Note: the PDK is modified. The flow below ran on IHP SG13G2 with a modified .lib file, in which the cells' delays, pin capacitances and power were randomly rescaled. The results are therefore not those of the original IHP SG13G2. The other PDK files (.lef, .gds, wire RC) are unchanged.

===== src/rtl/tick_monitor.sv =====
// tick_monitor
//   Consumer-side checker for the interval timer's one-cycle tick strobe.
//   It detects rising edges on i_tick, counts clock cycles between
//   consecutive edges and reports each interval as a registered period.
//   Each period is classified against the window
//   [EXPECTED-TOL, EXPECTED+TOL] as early, in-window or late.
//
// Ports
//   clock          : system clock, all logic on the rising edge
//   rst            : synchronous active-high reset, dominates all inputs
//   i_tick         : tick strobe; only its rising edge counts
//   o_period       : cycles between the last two tick edges (held)
//   o_period_valid : one-cycle pulse when o_period updates
//   o_early_err    : one-cycle pulse, measured period < EXPECTED-TOL
//   o_late_err     : one-cycle pulse, window closed with no tick seen
//   o_locked       : high while the latest classification was in-window
//   o_miss_count   : number of late_err events, saturating at 255
//   o_state        : debug view of the FSM (0 IDLE, 1 MEASURE, 2 LATE)
module tick_monitor #(
  parameter int WIDTH    = 32,
  parameter int EXPECTED = 50000000,
  parameter int TOL      = 0
) (
  input  logic             clock,
  input  logic             rst,
  input  logic             i_tick,
  output logic [WIDTH-1:0] o_period,
  output logic             o_period_valid,
  output logic             o_early_err,
  output logic             o_late_err,
  output logic             o_locked,
  output logic [7:0]       o_miss_count,
  output logic [1:0]       o_state
);

  typedef enum logic [1:0] {
    S_IDLE    = 2'd0,
    S_MEASURE = 2'd1,
    S_LATE    = 2'd2
  } state_t;

  localparam logic [WIDTH-1:0] WIN_LO  = WIDTH'(EXPECTED - TOL);
  localparam logic [WIDTH-1:0] WIN_HI  = WIDTH'(EXPECTED + TOL);
  localparam logic [WIDTH-1:0] CNT_MAX = {WIDTH{1'b1}};

  state_t           r_state;
  logic             r_tick_d;
  logic [WIDTH-1:0] r_cnt;
  logic             w_edge;

  // Resetting r_tick_d to 0 makes a tick held high across reset release
  // count as an edge on the first sampled cycle.
  assign w_edge = i_tick & ~r_tick_d;

  always_ff @(posedge clock) begin
    if (rst) begin
      r_state        <= S_IDLE;
      r_tick_d       <= 1'b0;
      r_cnt          <= '0;
      o_period       <= '0;
      o_period_valid <= 1'b0;
      o_early_err    <= 1'b0;
      o_late_err     <= 1'b0;
      o_locked       <= 1'b0;
      o_miss_count   <= '0;
    end else begin
      r_tick_d       <= i_tick;
      o_period_valid <= 1'b0;
      o_early_err    <= 1'b0;
      o_late_err     <= 1'b0;

      // At an edge r_cnt holds the full interval since the previous edge,
      // because it was loaded with 1 on the cycle of that edge.
      if (w_edge) begin
        r_cnt <= WIDTH'(1);
      end else if (r_cnt != CNT_MAX) begin
        r_cnt <= r_cnt + WIDTH'(1);
      end

      case (r_state)
        S_IDLE: begin
          // First edge only opens the measurement; nothing to report yet.
          if (w_edge) begin
            r_state <= S_MEASURE;
          end
        end

        S_MEASURE: begin
          if (w_edge) begin
            o_period       <= r_cnt;
            o_period_valid <= 1'b1;
            if (r_cnt < WIN_LO) begin
              o_early_err <= 1'b1;
              o_locked    <= 1'b0;
            end else begin
              o_locked <= 1'b1;
            end
          end else if (r_cnt == WIN_HI) begin
            // Window closed without a tick: report once, then wait in LATE.
            o_late_err <= 1'b1;
            o_locked   <= 1'b0;
            if (o_miss_count != 8'hFF) begin
              o_miss_count <= o_miss_count + 8'd1;
            end
            r_state <= S_LATE;
          end
        end

        S_LATE: begin
          // The long interval is still reported, but already counted as a
          // miss, so no further error pulse and locked stays low.
          if (w_edge) begin
            o_period       <= r_cnt;
            o_period_valid <= 1'b1;
            r_state        <= S_MEASURE;
          end
        end

        default: begin
          r_state <= S_IDLE;
        end
      endcase
    end
  end

  assign o_state = r_state;

endmodule


===== config.mk =====
export PLATFORM = ihp-sg13g2
export DESIGN_NAME = tick_monitor
export DESIGN_NICKNAME = d
export VERILOG_FILES = /design/src/rtl/tick_monitor.sv
export SDC_FILE = /design/constraint.sdc
export NUM_CORES = 1
export LEC_CHECK = 0
export ABC_AREA = 1
export BUFFER_PORTS_ARGS = -buffer_cell sg13g2_buf_2
export CORE_ASPECT_RATIO = 0.5
export CORE_MARGIN = 24
export CORE_UTILIZATION = 37
export CTS_CLUSTER_DIAMETER = 80
export DETAILED_ROUTE_END_ITERATION = 8
export LIB_FILES = /design/modified/sg13g2_stdcell_typ_1p20V_25C.lib
export PLACE_DENSITY = 0.63
export RECOVER_POWER = 25
export SYNTH_ARGS = -nofsm -noshare
export SYNTH_HDL_FRONTEND = slang
export SYNTH_SLANG_ARGS = --single-unit

===== constraint.sdc =====
create_clock -name clock -period 1.8 [get_ports clock]
set_input_delay 0.27 -clock clock [delete_from_list [all_inputs] [get_ports clock]]
set_output_delay 0.27 -clock clock [all_outputs]
set_load 0.1 [all_outputs]

===== ihp-sg13g2_excerpts/config.mk =====
# From ihp-sg13g2/config.mk (excerpt)
# The design's config.mk overrides what is set with ?=.
export DONT_USE_CELLS += \
sg13g2_lgcp_1 \
sg13g2_sighold \
sg13g2_slgcp_1 \
sg13g2_dfrbp_2
export IO_PLACER_V ?= Metal2
export IO_PLACER_H ?= Metal3
export MIN_ROUTING_LAYER    ?= Metal2
export MAX_ROUTING_LAYER    ?= Metal5

===== ihp-sg13g2_excerpts/tech.lef =====
# From ihp-sg13g2/lef/sg13g2_tech.lef (excerpt)
LAYER Metal2
  TYPE ROUTING ;
  DIRECTION VERTICAL ;
  PITCH 0.48 ;
  WIDTH 0.20 ;
END Metal2
LAYER Metal3
  TYPE ROUTING ;
  DIRECTION HORIZONTAL ;
  PITCH 0.42 ;
  WIDTH 0.20 ;
END Metal3
LAYER Metal4
  TYPE ROUTING ;
  DIRECTION VERTICAL ;
  PITCH 0.48 ;
  WIDTH 0.20 ;
END Metal4
LAYER Metal5
  TYPE ROUTING ;
  DIRECTION HORIZONTAL ;
  PITCH 0.42 ;
  WIDTH 0.20 ;
END Metal5
# From ihp-sg13g2/lef/sg13g2_stdcell.lef (excerpt)
SITE CoreSite
  CLASS CORE ;
  SIZE 0.48 BY 3.78 ;
END CoreSite

===== ihp-sg13g2_excerpts/setRC.tcl =====
# From ihp-sg13g2/setRC.tcl (excerpt)
# Resistance in kohm and capacitance in pF, per um of wire. Final timing uses extracted values instead.
set_layer_rc -layer Metal2 -resistance 2.53519E-03 -capacitance 1.69121E-04
set_layer_rc -layer Metal3 -resistance 1.54329E-03 -capacitance 1.82832E-04
set_layer_rc -layer Metal4 -resistance 6.31424E-04 -capacitance 1.66454E-04
set_layer_rc -layer Metal5 -resistance 6.84051E-04 -capacitance 8.57431E-05
set_wire_rc -signal -resistance 2.07259E-03 -capacitance 1.73072E-04
set_wire_rc -clock -resistance 2.48603E-03 -capacitance 1.44812E-04

===== ihp-sg13g2_excerpts/modified/cells.lib =====
/* modified .lib (not the original values) */
/* Excerpt of the modified library that the flow read. Cells: for some kinds of gate, the type with
   the most instances after synthesis (run 1). It also covers part of the worst setup path after
   layout (run 1). Delay tables are given for some arcs of that path, cut to the rows and columns
   near its slews and loads. The other tables are samples, cut to their first index points.
   Everything else is left out. */
/* /design/modified/sg13g2_stdcell_typ_1p20V_25C.lib (modified) */
library (sg13g2_stdcell_typ_1p20V_25C) {
  delay_model : table_lookup;
  capacitive_load_unit (1,pf);
  leakage_power_unit : "1pW";
  time_unit : "1ns";
  voltage_unit : "1V";
  input_threshold_pct_fall : 50;
  input_threshold_pct_rise : 50;
  nom_voltage : 1.2;
  output_threshold_pct_fall : 50;
  output_threshold_pct_rise : 50;
  slew_lower_threshold_pct_fall : 20;
  slew_lower_threshold_pct_rise : 20;
  slew_upper_threshold_pct_fall : 80;
  slew_upper_threshold_pct_rise : 80;
  power_lut_template (POWER_7x7ds1) {
    variable_1 : input_transition_time;
    variable_2 : total_output_net_capacitance;
  }
  lu_table_template (TIMING_DELAY_7x7ds1) {
    variable_1 : input_net_transition;
    variable_2 : total_output_net_capacitance;
  }
  power_lut_template (passive_POWER_7x1ds1) {
    variable_1 : input_transition_time;
  }
  cell (sg13g2_a21oi_1) {
    area : 9.072;
    cell_leakage_power : 66.3967;
    pin (Y) {
      direction : "output";
      function : "!((A1*A2)+B1)";
      timing () {
        related_pin : "A1";
        timing_sense : negative_unate;
        timing_type : combinational;
        cell_rise (TIMING_DELAY_7x7ds1) {
          index_1 ("0.0186, 0.0966");
          index_2 ("0.001, 0.0234, 0.039");
          values ( \
            "0.0525394, 0.200147, 0.300984", \
            "0.0813655, 0.236501, 0.337813" \
          );
        }
      }
      internal_power () {
        related_pin : "B1";
        rise_power (POWER_7x7ds1) {
          index_1 ("0.0186, 0.0966, 0.174");
          index_2 ("0.001, 0.0234");
          values ( \
            "0.00218273, 0.00261823", \
            "0.00212488, 0.00237601", \
            "0.00227476, 0.0023015" \
          );
        }
      }
    }
    pin (A1) {
      direction : "input";
      capacitance : 0.00274267;
    }
    pin (A2) {
      direction : "input";
      capacitance : 0.00277504;
    }
    pin (B1) {
      direction : "input";
      capacitance : 0.00261924;
    }
  }
  cell (sg13g2_and2_1) {
    area : 9.072;
    cell_leakage_power : 130.73;
    pin (X) {
      direction : "output";
      function : "(A*B)";
      timing () {
        related_pin : "A";
        timing_sense : positive_unate;
        timing_type : combinational;
        cell_rise (TIMING_DELAY_7x7ds1) {
          index_1 ("0.0186, 0.0966, 0.174");
          index_2 ("0.001, 0.0234");
          values ( \
            "0.0497231, 0.101311", \
            "0.0738654, 0.126184", \
            "0.0897082, 0.142646" \
          );
        }
      }
    }
    pin (A) {
      direction : "input";
      capacitance : 0.00223745;
    }
    pin (B) {
      direction : "input";
      capacitance : 0.00223179;
    }
  }
  cell (sg13g2_buf_1) {
    area : 7.2576;
    cell_leakage_power : 52.9522;
    pin (X) {
      direction : "output";
      function : "A";
    }
    pin (A) {
      direction : "input";
      capacitance : 0.00153911;
    }
  }
  cell (sg13g2_buf_16) {
    area : 45.36;
    pin (X) {
      direction : "output";
      function : "A";
      timing () {
        related_pin : "A";
        timing_sense : positive_unate;
        timing_type : combinational;
        cell_rise (TIMING_DELAY_7x7ds1) {
          index_1 ("0.0186, 0.0966, 0.174");
          index_2 ("0.001, 0.3744, 0.624");
          values ( \
            "0.0419772, 0.0974565, 0.130502", \
            "0.0702075, 0.126582, 0.159558", \
            "0.0885195, 0.146406, 0.179236" \
          );
        }
      }
    }
    pin (A) {
      direction : "input";
      capacitance : 0.0115939;
    }
  }
  cell (sg13g2_buf_2) {
    area : 9.072;
    pin (X) {
      direction : "output";
      function : "A";
      timing () {
        related_pin : "A";
        timing_sense : positive_unate;
        timing_type : combinational;
        cell_fall (TIMING_DELAY_7x7ds1) {
          index_1 ("0.0186, 0.0966");
          index_2 ("0.001, 0.0468");
          values ( \
            "0.0457858, 0.091926", \
            "0.0729965, 0.120112" \
          );
        }
      }
    }
    pin (A) {
      direction : "input";
      capacitance : 0.0017811;
    }
  }
  cell (sg13g2_buf_8) {
    area : 23.5872;
    pin (X) {
      direction : "output";
      function : "A";
      timing () {
        related_pin : "A";
        timing_sense : positive_unate;
        timing_type : combinational;
        cell_rise (TIMING_DELAY_7x7ds1) {
          index_1 ("0.0186, 0.0966");
          index_2 ("0.001, 0.1872");
          values ( \
            "0.0419028, 0.0965332", \
            "0.0702589, 0.125771" \
          );
        }
      }
    }
    pin (A) {
      direction : "input";
      capacitance : 0.00582473;
    }
  }
  cell (sg13g2_dfrbpq_1) {
    area : 48.9888;
    cell_leakage_power : 439.044;
    pin (Q) {
      direction : "output";
      function : "IQ";
    }
    pin (CLK) {
      direction : "input";
      capacitance : 0.00279738;
      internal_power () {
        rise_power (passive_POWER_7x1ds1) {
          index_1 ("0.0186, 0.0966, 0.174");
          values ( \
            "0.0102735, 0.00991427, 0.00993882" \
          );
        }
      }
    }
    pin (D) {
      direction : "input";
      capacitance : 0.00143382;
    }
    pin (RESET_B) {
      direction : "input";
      capacitance : 0.00513753;
    }
    ff (IQ,IQN) {
      clear : "RESET_B'";
      clocked_on : "CLK";
      next_state : "D";
    }
  }
  cell (sg13g2_dfrbpq_2) {
    area : 50.8032;
    pin (Q) {
      direction : "output";
      function : "IQ";
      timing () {
        related_pin : "CLK";
        timing_sense : non_unate;
        timing_type : rising_edge;
        cell_rise (TIMING_DELAY_7x7ds1) {
          index_1 ("0.0186, 0.0966, 0.174");
          index_2 ("0.001, 0.0468, 0.078");
          values ( \
            "0.1993, 0.284702, 0.336537", \
            "0.243983, 0.329374, 0.38117", \
            "0.274551, 0.359923, 0.41167" \
          );
        }
      }
    }
    pin (CLK) {
      direction : "input";
      capacitance : 0.00280685;
    }
    pin (D) {
      direction : "input";
      capacitance : 0.00143751;
    }
    pin (RESET_B) {
      direction : "input";
      capacitance : 0.00518203;
    }
    ff (IQ,IQN) {
      clear : "RESET_B'";
      clocked_on : "CLK";
      next_state : "D";
    }
  }
  cell (sg13g2_inv_1) {
    area : 5.4432;
    cell_leakage_power : 30.8716;
    pin (Y) {
      direction : "output";
      function : "!(A)";
      timing () {
        related_pin : "A";
        timing_sense : negative_unate;
        timing_type : combinational;
        cell_rise (TIMING_DELAY_7x7ds1) {
          index_1 ("0.0186, 0.0966");
          index_2 ("0.001, 0.0234, 0.039");
          values ( \
            "0.0236494, 0.0976314, 0.147358", \
            "0.0458084, 0.146486, 0.198193" \
          );
        }
      }
    }
    pin (A) {
      direction : "input";
      capacitance : 0.00243733;
    }
  }
  cell (sg13g2_nand2_1) {
    area : 7.2576;
    cell_leakage_power : 40.6228;
    pin (Y) {
      direction : "output";
      function : "!(A*B)";
    }
    pin (A) {
      direction : "input";
      capacitance : 0.00213559;
    }
    pin (B) {
      direction : "input";
      capacitance : 0.00220381;
    }
  }
  cell (sg13g2_nand3_1) {
    area : 9.072;
    pin (Y) {
      direction : "output";
      function : "!(A*B*C)";
      timing () {
        related_pin : "C";
        timing_sense : negative_unate;
        timing_type : combinational;
        cell_fall (TIMING_DELAY_7x7ds1) {
          index_1 ("0.0186, 0.0966, 0.174");
          index_2 ("0.001, 0.0234");
          values ( \
            "0.0691528, 0.232941", \
            "0.1003, 0.270753", \
            "0.120866, 0.302721" \
          );
        }
      }
    }
    pin (A) {
      direction : "input";
      capacitance : 0.00213103;
    }
    pin (B) {
      direction : "input";
      capacitance : 0.00222702;
    }
    pin (C) {
      direction : "input";
      capacitance : 0.00220459;
    }
  }
  cell (sg13g2_nor2_1) {
    area : 7.2576;
    cell_leakage_power : 37.3156;
    pin (Y) {
      direction : "output";
      function : "!(A+B)";
      internal_power () {
        related_pin : "B";
        rise_power (POWER_7x7ds1) {
          index_1 ("0.0186, 0.0966, 0.174");
          index_2 ("0.001, 0.0234, 0.039");
          values ( \
            "0.0023832, 0.00282896, 0.00283163", \
            "0.0022942, 0.00255872, 0.00259661", \
            "0.00245861, 0.00253512, 0.00255543" \
          );
        }
      }
    }
    pin (A) {
      direction : "input";
      capacitance : 0.00237173;
    }
    pin (B) {
      direction : "input";
      capacitance : 0.00227687;
    }
  }
  cell (sg13g2_nor3_2) {
    area : 16.3296;
    pin (Y) {
      direction : "output";
      function : "!(A+B+C)";
      timing () {
        related_pin : "B";
        timing_sense : negative_unate;
        timing_type : combinational;
        cell_rise (TIMING_DELAY_7x7ds1) {
          index_1 ("0.0186, 0.0966, 0.174");
          index_2 ("0.001, 0.0468");
          values ( \
            "0.0608156, 0.253231", \
            "0.083889, 0.280579", \
            "0.0975767, 0.305194" \
          );
        }
      }
    }
    pin (A) {
      direction : "input";
      capacitance : 0.00449256;
    }
    pin (B) {
      direction : "input";
      capacitance : 0.0044864;
    }
    pin (C) {
      direction : "input";
      capacitance : 0.00434604;
    }
  }
  cell (sg13g2_o21ai_1) {
    area : 9.072;
    cell_leakage_power : 120.308;
    pin (Y) {
      direction : "output";
      function : "!((A1+A2)*B1)";
      timing () {
        related_pin : "A1";
        timing_sense : negative_unate;
        timing_type : combinational;
        cell_rise (TIMING_DELAY_7x7ds1) {
          index_1 ("0.0186, 0.0966, 0.174");
          index_2 ("0.001, 0.0234, 0.039");
          values ( \
            "0.0614942, 0.205737, 0.304505", \
            "0.0877204, 0.235549, 0.334578", \
            "0.104773, 0.261064, 0.360455" \
          );
        }
      }
    }
    pin (A1) {
      direction : "input";
      capacitance : 0.00296696;
    }
    pin (A2) {
      direction : "input";
      capacitance : 0.00293973;
    }
    pin (B1) {
      direction : "input";
      capacitance : 0.00282447;
    }
  }
  cell (sg13g2_tiehi) {
    area : 7.2576;
    cell_leakage_power : 50.5175;
    pin (L_HI) {
      direction : "output";
      function : "1";
    }
  }
  cell (sg13g2_xnor2_1) {
    area : 14.5152;
    cell_leakage_power : 136.337;
    pin (Y) {
      direction : "output";
      function : "!(A^B)";
      timing () {
        related_pin : "A";
        timing_sense : non_unate;
        timing_type : combinational;
        cell_rise (TIMING_DELAY_7x7ds1) {
          index_1 ("0.0186, 0.0966, 0.174");
          index_2 ("0.001, 0.0234, 0.039");
          values ( \
            "0.0620116, 0.212513, 0.315036", \
            "0.0934091, 0.249185, 0.352122", \
            "0.112914, 0.280858, 0.384685" \
          );
        }
      }
    }
    pin (A) {
      direction : "input";
      capacitance : 0.00416012;
    }
    pin (B) {
      direction : "input";
      capacitance : 0.00376535;
    }
  }
}

Results with the modified .lib:
# The excerpt's cells in the synthesized netlist (run 1)

Instances and area:

| library cell                  | count | total area (µm²) |
|---|---|---|
| nor2_1                        | 82    | 595.1 |
| dfrbpq_1                      | 79    | 3870.1 |
| inv_1                         | 56    | 304.8 |
| a21oi_1                       | 40    | 362.9 |
| o21ai_1                       | 38    | 344.7 |
| nand2_1                       | 17    | 123.4 |
| buf_1                         | 15    | 108.9 |
| nand3_1                       | 7     | 63.5 |
| and2_1                        | 4     | 36.3 |
| nor3_2                        | 2     | 32.7 |
| xnor2_1                       | 2     | 29.0 |
| buf_2                         | 2     | 18.1 |
| tiehi                         | 1     | 7.3 |
| types not in the excerpt (10) | 88    | 861.8 |
| total                         | 433   | 6758.6 |

# Slew, load and delay along the final worst setup path (run 1)

Extracted parasitics: loads include the wires, and delays are computed at the effective capacitance, not at the whole load.

Kind: flip-flop to flip-flop
Clock arrival at the launching flip-flop: 0.1785 ns

Arc by arc:

| library cell | arc      | edges        | wire delay to the input (ns) | input transition (ns) | fanout | load capacitance (pF) | arc delay (ns) |
|---|---|---|---|---|---|---|---|
| dfrbpq_2     | CLK to Q | rise to rise | 0.0000                       | 0.0174                | 4      | 0.0179                | 0.2300 |
| nand2_2      | A to Y   | rise to fall | 0.0003                       | 0.0582                | 3      | 0.0122                | 0.0791 |
| nor3_2       | B to Y   | fall to rise | 0.0001                       | 0.0636                | 3      | 0.0128                | 0.1243 |
| nand3_1      | C to Y   | rise to fall | 0.0001                       | 0.1076                | 2      | 0.0082                | 0.1588 |
| nor4_2       | B to Y   | fall to rise | 0.0001                       | 0.1124                | 2      | 0.0079                | 0.1663 |
| nand3_1      | A to Y   | rise to fall | 0.0001                       | 0.1267                | 1      | 0.0033                | 0.1112 |
| buf_2        | A to X   | fall to fall | 0.0000                       | 0.0840                | 2      | 0.0102                | 0.0780 |
| nor4_2       | C to Y   | fall to rise | 0.0001                       | 0.0225                | 3      | 0.0103                | 0.1395 |
| nand3_1      | C to Y   | rise to fall | 0.0001                       | 0.1370                | 2      | 0.0068                | 0.1564 |
| nor3_2       | A to Y   | fall to rise | 0.0000                       | 0.1060                | 1      | 0.0087                | 0.1236 |
| buf_8        | A to X   | rise to rise | 0.0001                       | 0.0888                | 5      | 0.0415                | 0.0791 |
| buf_16       | A to X   | rise to rise | 0.0007                       | 0.0267                | 6      | 0.0264                | 0.0486 |
| buf_2        | A to X   | rise to rise | 0.0003                       | 0.0156                | 3      | 0.0180                | 0.0604 |
| nor2_2       | B to Y   | rise to fall | 0.0001                       | 0.0349                | 2      | 0.0136                | 0.0393 |
| nor2_2       | B to Y   | fall to rise | 0.0001                       | 0.0391                | 1      | 0.0045                | 0.0447 |
| nor3_1       | C to Y   | rise to fall | 0.0000                       | 0.0370                | 1      | 0.0026                | 0.0314 |

Arrival: 1.8514 ns
Data required time: 1.8325 ns
Setup slack: -0.0189 ns

Results with the modified .lib:
==> reports/results.md, run 1 <==
| Quantity | Value | Unit |
| --- | --- | --- |
| Run status | complete, but fails checks | - |
| Violations in the final reports | fanout limit, setup timing | - |
| Path class of the lowest-slack min-delay path | in -> reg | - |
| Fin crit share | 101 | % |
| Kind of start point of the critical path | flip-flop | - |
| Buffer levels on the longest clock path | 2 | - |
| Final setup margin | -18.9 | ps |
| Final clock skew | 3.94 | ps |
| Initial Utilization | 39.0 | % |
| GRT overflow | 0 | - |
| Area after detailed placement | 7900 | sq um |
| Required time at the worst-slack endpoint | 1830 | ps |
| Number of antenna violations at the first check in global routing | 0 | - |
| Die span in x | 239 | um |
| Site row count | 24 | - |
| I/O pin count | 49 | - |
| Layout overhead on the synthesized area | 35.0 | % |
| Fillers | 988 | - |
| Remaining antenna violation count | 0 | - |
| Global placer's final weighted congestion | 0.517 | - |
| 1st-pass router iterations | 4 | - |
| Register clock-pin slew on the reported worst setup and hold paths | 20 | ps |
| CTS tree | done | - |
| Worst-skew pair later-pin latency | 180 | ps |
| Vias in the first global route | 3358 | - |
| Setup repair after global routing missed its margin | true | - |
| Ant. Diodes | 0 | - |
| Count of routing violations after the opening detailed-route iteration | 123 | - |
| Share of final-layout standard cells stronger than drive strength 1 | 19.8 | % |
| Sequential cell area fraction in the yosys report | 57.3 | % |
| Avg WL per Cell | 21.1 | um |
| CTS HTree Levels | 4 | - |
| Number of setup violations in the final report | 14 | - |
| # nets final | 615 | - |
| Post-CTS Hold Fix Bufs | 0 | - |
| Final Hold Vio Count | 0 | - |
| Measured slew at the worst slew-check pin | 334 | ps |
| Std-Cell Core Area | 17300 | sq um |
| Peak supply drop | 5.05 | mV |
| Detailed-placement wirelength estimate | 9860 | um |
| Power per cell area | 509 | nW/um^2 |
| Number of vias after detailed routing | 3157 | - |
| Count of final max-slew check failures | 0 | - |
| Worst setup EP type | flip-flop | - |
| Total Die Area | 34300 | sq um |
| Count of buffers inserted at the top-level ports | 48 | - |
| Post-Syn Area | 6760 | sq um |
| Final routed DRC violation total | 0 | - |
| Top achievable clock speed | 550 | MHz |
| Setup Slack @ Placement | 13.5 | ps |
| First-pass GRT wire length | 20100 | um |
| Root Buffer Master | sg13g2_buf_8 | - |
| Final standard cell count with taps included and fillers excluded | 611 | - |
| Non-Filler Cell Area, Final | 9120 | sq um |
| # Max-Cap Violations | 0 | - |
| Time the worst path needs with I/O delays and setup | 1820 | ps |
| Total Wirelength | 12900 | um |
| Leakage dissipation | 0.462 | uW |
| Die H | 144 | um |
| Largest net degree at the start of global routing | 17 | - |
| Clock sink count | 79 | - |
| Count of state elements after synthesis | 79 | - |
| Via-to-Cell Ratio | 5.17 | - |
| Average instance area after synthesis | 15.6 | sq um |
| Number of buffers created by CTS | 17 | - |
| Arrival time reported for the critical path endpoint | 1850 | ps |
| Yosys warnings | 1 | - |
| Class of the most critical setup path | reg -> reg | - |
| Global-route usage over all layers | 5.19 | % |
| Pins over their fanout limit | 1 | - |
| Number of different library cells in the post-synthesis netlist | 23 | - |
| Number of standard cells after synthesis | 433 | - |
| Number of tapcells | 0 | - |
| Highest fanout seen on the critical path | 6 | - |
| Number of cells after detailed placement | 579 | - |
| Worst slew margin | 86.7 | % |
[registers in the layout (all words and copies together) (netlist names)]
| register | count |
|---|---|
| o_locked | 1 |
| o_period | 32 |
| o_state | 2 |
| r_cnt | 32 |
| o_period_valid | 1 |
| o_miss_count | 8 |
| o_late_err | 1 |
| r_tick_d | 1 |
| o_early_err | 1 |
[stage by stage]
| step | hold WS, ps | total power, uW | util (%) | setup TNS [ps] |
|---|---|---|---|---|
| after floorplan | 304 | 2520 | - | 0 |
| after global placement | 316 | 2580 | 45.6 | 0 |
| after detailed placement | 323 | 2580 | 45.6 | 0 |
| after CTS | 228 | 4680 | 50.1 | 0 |
| after global routing | 237 | 4780 | 52.6 | -3940 |
| final | 246 | 4640 | 52.6 | -113 |
[power by group]
part / switching [uW] / internal, uW
combinational: 225 / 62.6
sequential: 12.6 / 2270
clock: 490 / 1580
total: 727 / 3910
[per-layer routing]
metal	up-vias	global-route usage, %	share of wire [%]	wire (um)
Metal5	-	0	0	0
Metal4	0	0	1.7	214
Metal3	40	9.59	50	6440
Metal2	1365	11.4	48	6260
Metal1	1752	-	-	-
[cells in the mapped netlist]
| master | instances | area (sq um) |
|---|---|---|
| sg13g2_a21o_1 | 1 | 12.7 |
| sg13g2_nand4_1 | 5 | 54.4 |
| sg13g2_xnor2_1 | 2 | 29.0 |
| sg13g2_nand3_1 | 7 | 63.5 |
| sg13g2_nor3_1 | 38 | 345 |
| sg13g2_inv_1 | 56 | 305 |
| sg13g2_nor4_2 | 2 | 43.5 |
| sg13g2_and2_1 | 4 | 36.3 |
| sg13g2_nand2b_1 | 2 | 18.1 |
| sg13g2_nor2b_1 | 29 | 263 |
| sg13g2_a21oi_1 | 40 | 363 |
| sg13g2_nand3b_1 | 2 | 25.4 |
| sg13g2_tiehi | 1 | 7.26 |
| sg13g2_dfrbpq_1 | 79 | 3870 |
| sg13g2_buf_1 | 15 | 109 |
| sg13g2_nor2_1 | 82 | 595 |
| sg13g2_o21ai_1 | 38 | 345 |
| sg13g2_nor3_2 | 2 | 32.7 |
| sg13g2_nand2_1 | 17 | 123 |
| sg13g2_buf_2 | 2 | 18.1 |
| sg13g2_nor4_1 | 7 | 76.2 |
| sg13g2_nand2_2 | 1 | 10.9 |
| sg13g2_and3_1 | 1 | 12.7 |
[worst max-delay path: stages, from the launching register on]
cell and delay, ps:
sg13g2_dfrbpq_2 230, sg13g2_nand2_2 80, sg13g2_nor3_2 120, sg13g2_nand3_1 160
sg13g2_nor4_2 170, sg13g2_nand3_1 110, sg13g2_buf_2 80, sg13g2_nor4_2 140
sg13g2_nand3_1 160, sg13g2_nor3_2 120, sg13g2_buf_8 80, sg13g2_buf_16 50
sg13g2_buf_2 60, sg13g2_nor2_2 40, sg13g2_nor2_2 40, sg13g2_nor3_1 30
[kinds of logic (layout without fill, tap and decap cells)]
kind of cell           count (synthesis)  count (layout)  synth area share (%)
AND/OR/NAND/NOR                      199             199                  25.2
AO/OA/AOI/OAI                         79              79                  10.7
flip-flops                            79              79                  57.3
buffers and inverters                 73             173                  6.39
XOR/XNOR                               2               2                 0.430
other                                  1              79                 0.107
[cell type report]
cell class / instances / area, sq um / area share [%]
flip-flops and latches: 79 / 3880 / 42.5
multi-input cells: 280 / 2730 / 29.9
repair buffers: 99 / 876 / 9.61
clock buffers: 18 / 764 / 8.37
tie cells: 79 / 573 / 6.28
inverters: 56 / 308 / 3.38
[timing repair]
action,in CTS,in global routing
resized for setup,0,78
endpoints found under the setup margin,1,31
pin swaps,1,23
setup buffers,1,13
[final timing paths]
check / start / end / slack [ps] / depth (start not counted)
min: i_tick / r_tick_d$_SDFF_PP0_ / 250 / 3
min reg2reg: r_cnt[7]$_SDFFE_PP0P_ / r_cnt[7]$_SDFFE_PP0P_ / 330 / 2
max reg2reg: r_cnt[0]$_SDFFE_PP0P_ / r_cnt[24]$_SDFFE_PP0P_ / -20 / 15
max: r_cnt[0]$_SDFFE_PP0P_ / r_cnt[24]$_SDFFE_PP0P_ / -20 / 15
[cells in the final DEF, fill, tap and decap left out, types with 10 or more instances in the layout]
cell | Yosys | layout
sg13g2_nor2b_2 | 0 | 10
sg13g2_buf_2 | 2 | 30
sg13g2_dfrbpq_1 | 79 | 76
sg13g2_nor3_1 | 38 | 20
sg13g2_tiehi | 1 | 79
sg13g2_nor3_2 | 2 | 20
sg13g2_nor2_1 | 82 | 52
sg13g2_nand2_1 | 17 | 17
sg13g2_o21ai_1 | 38 | 38
sg13g2_inv_1 | 56 | 54
sg13g2_a21oi_1 | 40 | 40
sg13g2_nor2b_1 | 29 | 19
sg13g2_buf_16 | 0 | 17
sg13g2_nor2_2 | 0 | 30
sg13g2_buf_1 | 15 | 64
Power figures use the tool's default switching activity.
==> run 2, diff against run 1 <==
- SETUP_SLACK_MARGIN: unset -> 0.3
Results with the modified .lib:
==> run 2 against run 1 <==
The run still ends with fanout limit, setup timing unresolved. Non-clock buffer count rose by 43. Via count rose by 9.2%. Power rose by 3.3%. Sequential power barely moved. Worst setup slack got worse by 160 ps. Register-to-register slack got worse by 160 ps. Final cell count rose by 9.3%. Combinational power rose by 7%. Clock skew rose by 3.7 ps. Count of clock-buffer cells in the layout rose by 14. Sequential share of layout area fell by 3.1 points. Wire length rose by 8.9%. Critical endpoint is now r_cnt[3]$_SDFFE_PP0P_. Highest routed layer unchanged.
==> reports/results.md, run 2 (synthesis gave the netlist of run 1 again) <==
| Quantity | Value | Unit | vs previous |
| --- | --- | --- | --- |
| R2R Path Start | r_cnt[1]$_SDFFE_PP0P_ | - | was r_cnt[0]$_SDFFE_PP0P_ |
| Worst setup EP type | flip-flop | - | unchanged |
| Overall Power | 4790 | uW | was 4640 uW |
| Class of the most critical setup path | reg -> reg | - | unchanged |
| Highest fanout seen on the critical path | 2 | - | was 6 |
| Fillers | 958 | - | was 988 |
| First-pass GRT wire length | 20900 | um | was 20100 um |
| Detailed-placement wirelength estimate | 9470 | um | was 9860 um |
| Global placer's final weighted congestion | 0.480 | - | was 0.517 |
| 1st-pass router iterations | 4 | - | unchanged |
| Buffer levels on the longest clock path | 2 | - | unchanged |
| Startpoint of the lowest-slack hold path | i_tick | - | unchanged |
| Number of cells on the worst reg-to-reg path | 31 | - | was 15 |
| Remaining antenna violation count | 0 | - | unchanged |
| Measured slew at the worst slew-check pin | 329 | ps | was 334 ps |
| CP most frequent cell | sg13g2_buf_1 | - | was sg13g2_nand3_1 |
| Flip-flop and latch area | 3890 | sq um | was 3880 sq um |
| Internal reg-to-reg setup slack | -180 | ps | was -20 ps |
| Vias in the first global route | 3385 | - | was 3358 |
| Die span in x | 239 | um | unchanged |
| Register clock-pin slew on the reported worst setup and hold paths | 20 | ps | about the same |
| Number of vias after detailed routing | 3447 | - | was 3157 |
| Largest registers | o_period: 32 flops, r_cnt: 32 flops, o_miss_count: 8 flops | - | unchanged |
| Number of antenna violations at the first check in global routing | 0 | - | unchanged |
| Number of cells after detailed placement | 580 | - | was 579 |
| Worst Hold End | r_tick_d$_SDFF_PP0_ | - | unchanged |
| Pins over their fanout limit | 1 | - | unchanged |
| Fin crit share | 110 | % | was 101% |
| RR Endpoint | r_cnt[3]$_SDFFE_PP0P_ | - | was r_cnt[24]$_SDFFE_PP0P_ |
| # Max-Cap Violations | 0 | - | unchanged |
| Kind of start point of the critical path | flip-flop | - | unchanged |
| Cell at the slowest stage of the critical path | sg13g2_dfrbpq_2 | - | unchanged |
| Global-route usage over all layers | 5.32 | % | was 5.19% |
| Share of final-layout standard cells stronger than drive strength 1 | 25.6 | % | was 19.8% |
| CTS tree | done | - | unchanged |
| Layout overhead on the synthesized area | 46.1 | % | was 35.0% |
| Final setup margin | -181 | ps | was -18.9 ps |
| Site row count | 24 | - | unchanged |
| Most frequent cells in the layout | sg13g2_buf_1, sg13g2_tiehi, sg13g2_dfrbpq_1 | - | was sg13g2_tiehi, sg13g2_dfrbpq_1, sg13g2_buf_1 |
| Run status | complete, but fails checks | - | unchanged |
| Final routed DRC violation total | 0 | - | unchanged |
| Leading cell type in the layout, fill and taps excluded | sg13g2_buf_1 | - | was sg13g2_tiehi |
| Peak supply drop | 11.1 | mV | was 5.05 mV |
| Post-CTS Hold Fix Bufs | 0 | - | unchanged |
| Die H | 144 | um | unchanged |
| Number of instances on the worst hold path | 3 | - | unchanged |
| Number of setup violations in the final report | 3 | - | was 14 |
| Footprint of the multi-input gates | 2860 | sq um | was 2730 sq um |
| Number of tapcells | 0 | - | unchanged |
| Number of buffers created by CTS | 17 | - | unchanged |
| # nets final | 658 | - | was 615 |
| Top achievable clock speed | 505 | MHz | was 550 MHz |
| Slowest cell delay on critical path | 220 | ps | was 230 ps |
| Area after detailed placement | 7950 | sq um | was 7900 sq um |
| Arrival time reported for the critical path endpoint | 2020 | ps | was 1850 ps |
| Largest net degree at the start of global routing | 17 | - | unchanged |
| Total Wirelength | 14100 | um | was 12900 um |
| Total Die Area | 34300 | sq um | unchanged |
| Initial Utilization | 39.0 | % | unchanged |
| Count of buffers inserted at the top-level ports | 48 | - | unchanged |
| I/O pin count | 49 | - | unchanged |
| Ant. Diodes | 0 | - | unchanged |
| Violations in the final reports | fanout limit, setup timing | - | unchanged |
| Leakage dissipation | 0.422 | uW | was 0.462 uW |
| Worst slew margin | 86.9 | % | was 86.7% |
| CTS HTree Levels | 4 | - | unchanged |
| Post-route setup TNS | -419 | ps | was -113 ps |
| Setup repair after global routing missed its margin | true | - | unchanged |
| Root Buffer Master | sg13g2_buf_8 | - | unchanged |
| Count of final max-slew check failures | 0 | - | unchanged |
| Final standard cell count with taps included and fillers excluded | 668 | - | was 611 |
| Non-Filler Cell Area, Final | 9880 | sq um | was 9120 sq um |
| Path class of the lowest-slack min-delay path | in -> reg | - | unchanged |
| Clock sink count | 79 | - | unchanged |
| Avg WL per Cell | 21.0 | um | was 21.1 um |
| Time the worst path needs with I/O delays and setup | 1980 | ps | was 1820 ps |
| Power per cell area | 485 | nW/um^2 | was 509 nW/um^2 |
| Required time at the worst-slack endpoint | 1840 | ps | was 1830 ps |
| Final clock skew | 7.69 | ps | was 3.94 ps |
| GRT overflow | 0 | - | unchanged |
| Count of routing violations after the opening detailed-route iteration | 208 | - | was 123 |
| Final Hold Vio Count | 0 | - | unchanged |
| Via-to-Cell Ratio | 5.16 | - | was 5.17 |
| Std-Cell Core Area | 17300 | sq um | unchanged |
| Worst-skew pair later-pin latency | 180 | ps | about the same |
[run 2: cell types whose count changed in the layout (fill, tap and decap cells not counted), sizes merged]
cell / before / now
buf: 117 / 174
[run 2: worst max-delay path by stage]
stage | cells after the start | to | start | slack, ps
after floorplan | 12 | r_cnt[19]$_SDFFE_PP0P_ | r_cnt[0]$_SDFFE_PP0P_ | 60
after global placement | 12 | r_cnt[1]$_SDFFE_PP0P_ | r_cnt[2]$_SDFFE_PP0P_ | 110
after detailed placement | 13 | r_cnt[16]$_SDFFE_PP0P_ | r_cnt[2]$_SDFFE_PP0P_ | 0.5
after CTS | 14 | r_cnt[9]$_SDFFE_PP0P_ | r_cnt[1]$_SDFFE_PP0P_ | 80
final | 31 | r_cnt[3]$_SDFFE_PP0P_ | r_cnt[1]$_SDFFE_PP0P_ | -180
after global routing | 31 | r_cnt[3]$_SDFFE_PP0P_ | r_cnt[1]$_SDFFE_PP0P_ | -280
[run 2: layout make-up]
type / count / area share (%)
multi-input cells: 280 / 28.9
inverters: 56 / 3.36
clock buffers: 32 / 8.76
tie cells: 79 / 5.81
repair buffers: 142 / 13.8
flip-flops and latches: 79 / 39.4
[run 2: per-layer routing]
metal | up-vias | routed length (um) | global-route usage, % | share of wire [%]
Metal2 | 1521 | 7880 | 13.4 | 56
Metal5 | - | 0 | 0 | 0
Metal4 | 0 | 433 | 0.397 | 3.1
Metal1 | 1862 | - | - | -
Metal3 | 64 | 5750 | 8.26 | 41
[run 2: power breakdown]
part / switching, uW / total [uW] / internal [uW]
clock: 520 / 2200 / 1680
combinational: 232 / 306 / 73.8
sequential: 12.8 / 2290 / 2270
total: 765 / 4790 / 4030
[run 2: timing repair]
action / 4_1_cts / 5_1_grt
hold endpoints to repair: 0 / 0
setup endpoints to repair: 32 / 41
pin swaps: 19 / 29
setup buffers: 43 / 13
resized for setup: 45 / 83
[run 2: critical path, delay by kind of cell, from the launching register on]
family                 cells  cell delay, ps
AND/OR/NAND/NOR            3             210
buffers and inverters     27            1310
flip-flops                 1             220
AO/OA/AOI/OAI              1              90
[run 2: through the flow]
step           hold slack [ps]  util [%]  setup WS [ps]
2_1_floorplan              304         -           63.0
6_report                   240      57.0           -181
3_3_place_gp               321      45.9            109
3_5_place_dp               323      45.9          0.537
5_1_grt                    246      57.0           -278
4_1_cts                    230      54.0           76.7
==> run 3, diff against run 2 <==
- PLACE_DENSITY: 0.63 -> 0.61
- clock period: 1.8 -> 2.3 ns (I/O delays scaled with it)
Results with the modified .lib:
==> run 3 against run 2 <==
Clock skew decreased by 5.0 ps. Fmax is 4.5% higher. Largest power group unchanged. Via count shrank 11%. Sequential power fell by 22%. Worst setup slack better by 590 ps. The run ends with fanout limit unresolved. Combinational power is 29% lower.
==> reports/results.md, run 3 (synthesis gave the netlist of run 1 again) <==
| Quantity | Value | Unit | vs previous |
| --- | --- | --- | --- |
| Remaining antenna violation count | 0 | - | unchanged |
| Kind of start point of the critical path | flip-flop | - | unchanged |
| Root Buffer Master | sg13g2_buf_8 | - | unchanged |
| Post-route setup TNS | 0 | ps | was -419 ps |
| Clock sink count | 79 | - | unchanged |
| Buffer levels on the longest clock path | 2 | - | unchanged |
| Detailed-placement wirelength estimate | 9870 | um | was 9470 um |
| Top achievable clock speed | 527 | MHz | was 505 MHz |
| Path class of the lowest-slack min-delay path | in -> reg | - | unchanged |
| Global placer's final weighted congestion | 0.508 | - | was 0.480 |
| Setup repair after global routing missed its margin | true | - | unchanged |
| Class of the most critical setup path | reg -> reg | - | unchanged |
| Final setup margin | 404 | ps | was -181 ps |
| Final routed DRC violation total | 0 | - | unchanged |
| Final standard cell count with taps included and fillers excluded | 596 | - | was 668 |
| # nets final | 600 | - | was 658 |
| Number of vias after detailed routing | 3071 | - | was 3447 |
| Leading cell type in the layout, fill and taps excluded | sg13g2_nor2_1 | - | was sg13g2_buf_1 |
| Violations in the final reports | fanout limit | - | was fanout limit, setup timing |
| Count of final max-slew check failures | 0 | - | unchanged |
| Final clock skew | 2.64 | ps | was 7.69 ps |
| Share of final-layout standard cells stronger than drive strength 1 | 7.72 | % | was 25.6% |
| Arrival time reported for the critical path endpoint | 1920 | ps | was 2020 ps |
| Non-Filler Cell Area, Final | 8610 | sq um | was 9880 sq um |
| GRT overflow | 0 | - | unchanged |
| Number of cells after detailed placement | 569 | - | was 580 |
| Total Wirelength | 12500 | um | was 14100 um |
| Number of setup violations in the final report | 0 | - | was 3 |
| Number of tapcells | 0 | - | unchanged |
| Die H | 144 | um | unchanged |
| Initial Utilization | 39.0 | % | unchanged |
| Final Hold Vio Count | 0 | - | unchanged |
| # Max-Cap Violations | 0 | - | unchanged |
| Highest fanout seen on the critical path | 8 | - | was 2 |
| CTS tree | done | - | unchanged |
| CTS HTree Levels | 4 | - | unchanged |
| Total Die Area | 34300 | sq um | unchanged |
| Overall Power | 3620 | uW | was 4790 uW |
| Std-Cell Core Area | 17300 | sq um | unchanged |
| Power per cell area | 421 | nW/um^2 | was 485 nW/um^2 |
| Peak supply drop | 8.97 | mV | was 11.1 mV |
| Count of routing violations after the opening detailed-route iteration | 162 | - | was 208 |
| Register clock-pin slew on the reported worst setup and hold paths | 20 | ps | about the same |
| First-pass GRT wire length | 19400 | um | was 20900 um |
| Fin crit share | 82.4 | % | was 110% |
| Global-route usage over all layers | 5.09 | % | was 5.32% |
| Largest registers | o_period: 32 flops, r_cnt: 32 flops, o_miss_count: 8 flops | - | unchanged |
| Most frequent cells in the layout | sg13g2_nor2_1, sg13g2_dfrbpq_1, sg13g2_tiehi | - | was sg13g2_buf_1, sg13g2_tiehi, sg13g2_dfrbpq_1 |
| I/O pin count | 49 | - | unchanged |
| Vias in the first global route | 3190 | - | was 3385 |
| Via-to-Cell Ratio | 5.15 | - | was 5.16 |
| Fillers | 1029 | - | was 958 |
| Site row count | 24 | - | unchanged |
| Time the worst path needs with I/O delays and setup | 1900 | ps | was 1980 ps |
| Leakage dissipation | 0.482 | uW | was 0.422 uW |
| Setup Slack @ Placement | 260 | ps | was 0.537 ps |
| Ant. Diodes | 0 | - | unchanged |
| Layout overhead on the synthesized area | 27.4 | % | was 46.1% |
| Largest net degree at the start of global routing | 17 | - | unchanged |
| Worst setup EP type | flip-flop | - | unchanged |
| Pins over their fanout limit | 1 | - | unchanged |
| Number of antenna violations at the first check in global routing | 0 | - | unchanged |
| Die span in x | 239 | um | unchanged |
| Worst slew margin | 86.8 | % | was 86.9% |
| Count of buffers inserted at the top-level ports | 48 | - | unchanged |
| Number of buffers created by CTS | 17 | - | unchanged |
| Run status | complete, but fails checks | - | unchanged |
| 1st-pass router iterations | 4 | - | unchanged |
| Area after detailed placement | 7830 | sq um | was 7950 sq um |
| Worst-skew pair later-pin latency | 180 | ps | about the same |
| Required time at the worst-slack endpoint | 2320 | ps | was 1840 ps |
| Measured slew at the worst slew-check pin | 330 | ps | was 329 ps |
| Avg WL per Cell | 20.9 | um | was 21.0 um |
-- run 3: final timing paths --
path                            endpoint  cells past startpoint  slack (ps)              startpoint
setup / recovery   r_cnt[4]$_SDFFE_PP0P_                     14         400   r_cnt[0]$_SDFFE_PP0P_
hold / removal       r_tick_d$_SDFF_PP0_                      3         310                  i_tick
setup reg to reg   r_cnt[4]$_SDFFE_PP0P_                     14         400   r_cnt[0]$_SDFFE_PP0P_
hold reg to reg   r_cnt[24]$_SDFFE_PP0P_                      2         330  r_cnt[24]$_SDFFE_PP0P_
-- run 3: metal layers --
metal / vias up / wire, um / GRT usage [%] / share of wire (%)
Metal3: 30 / 6590 / 9.75 / 53
Metal5: - / 0 / 0 / 0
Metal2: 1318 / 5710 / 10.7 / 46
Metal4: 0 / 155 / 0 / 1.2
Metal1: 1723 / - / - / -
-- run 3: what timing repair did --
item	4_1_cts	5_1_grt
pin swaps	1	5
setup buffers	2	7
hold buffers	0	0
setup endpoints to repair	17	31
resized for setup	0	3
-- run 3: cell type report --
cell class,instances,area (sq um),area share (%)
clock buffer,18,764,8.87
timing repair buffer,84,650,7.54
tie,79,573,6.66
sequential,79,3870,44.9
multi-input combinational,280,2450,28.4
inverter,56,307,3.56
-- run 3: power breakdown --
group	switching (uW)	internal, uW
registers	9.97	1780
clock network	387	1230
logic	173	42.5
-- run 3: through the flow --
stage	hold slack, ps	utilization [%]
2_1_floorplan	304	-
3_3_place_gp	319	45.2
3_5_place_dp	321	45.2
4_1_cts	293	49.7
5_1_grt	300	49.7
6_report	312	49.7
-- run 3: worst max-delay path, stage by stage (launching register included) --
cell	delay [ps]
sg13g2_dfrbpq_1	230
sg13g2_nand2_2	100
sg13g2_nor3_2	100
sg13g2_nand3_1	110
sg13g2_buf_1	70
sg13g2_nor4_2	160
sg13g2_nand3_1	120
sg13g2_buf_1	70
sg13g2_nor4_2	140
sg13g2_nand3_1	190
sg13g2_nor3_2	120
sg13g2_buf_2	100
sg13g2_buf_1	80
sg13g2_nor3_1	50
sg13g2_nor3_1	90
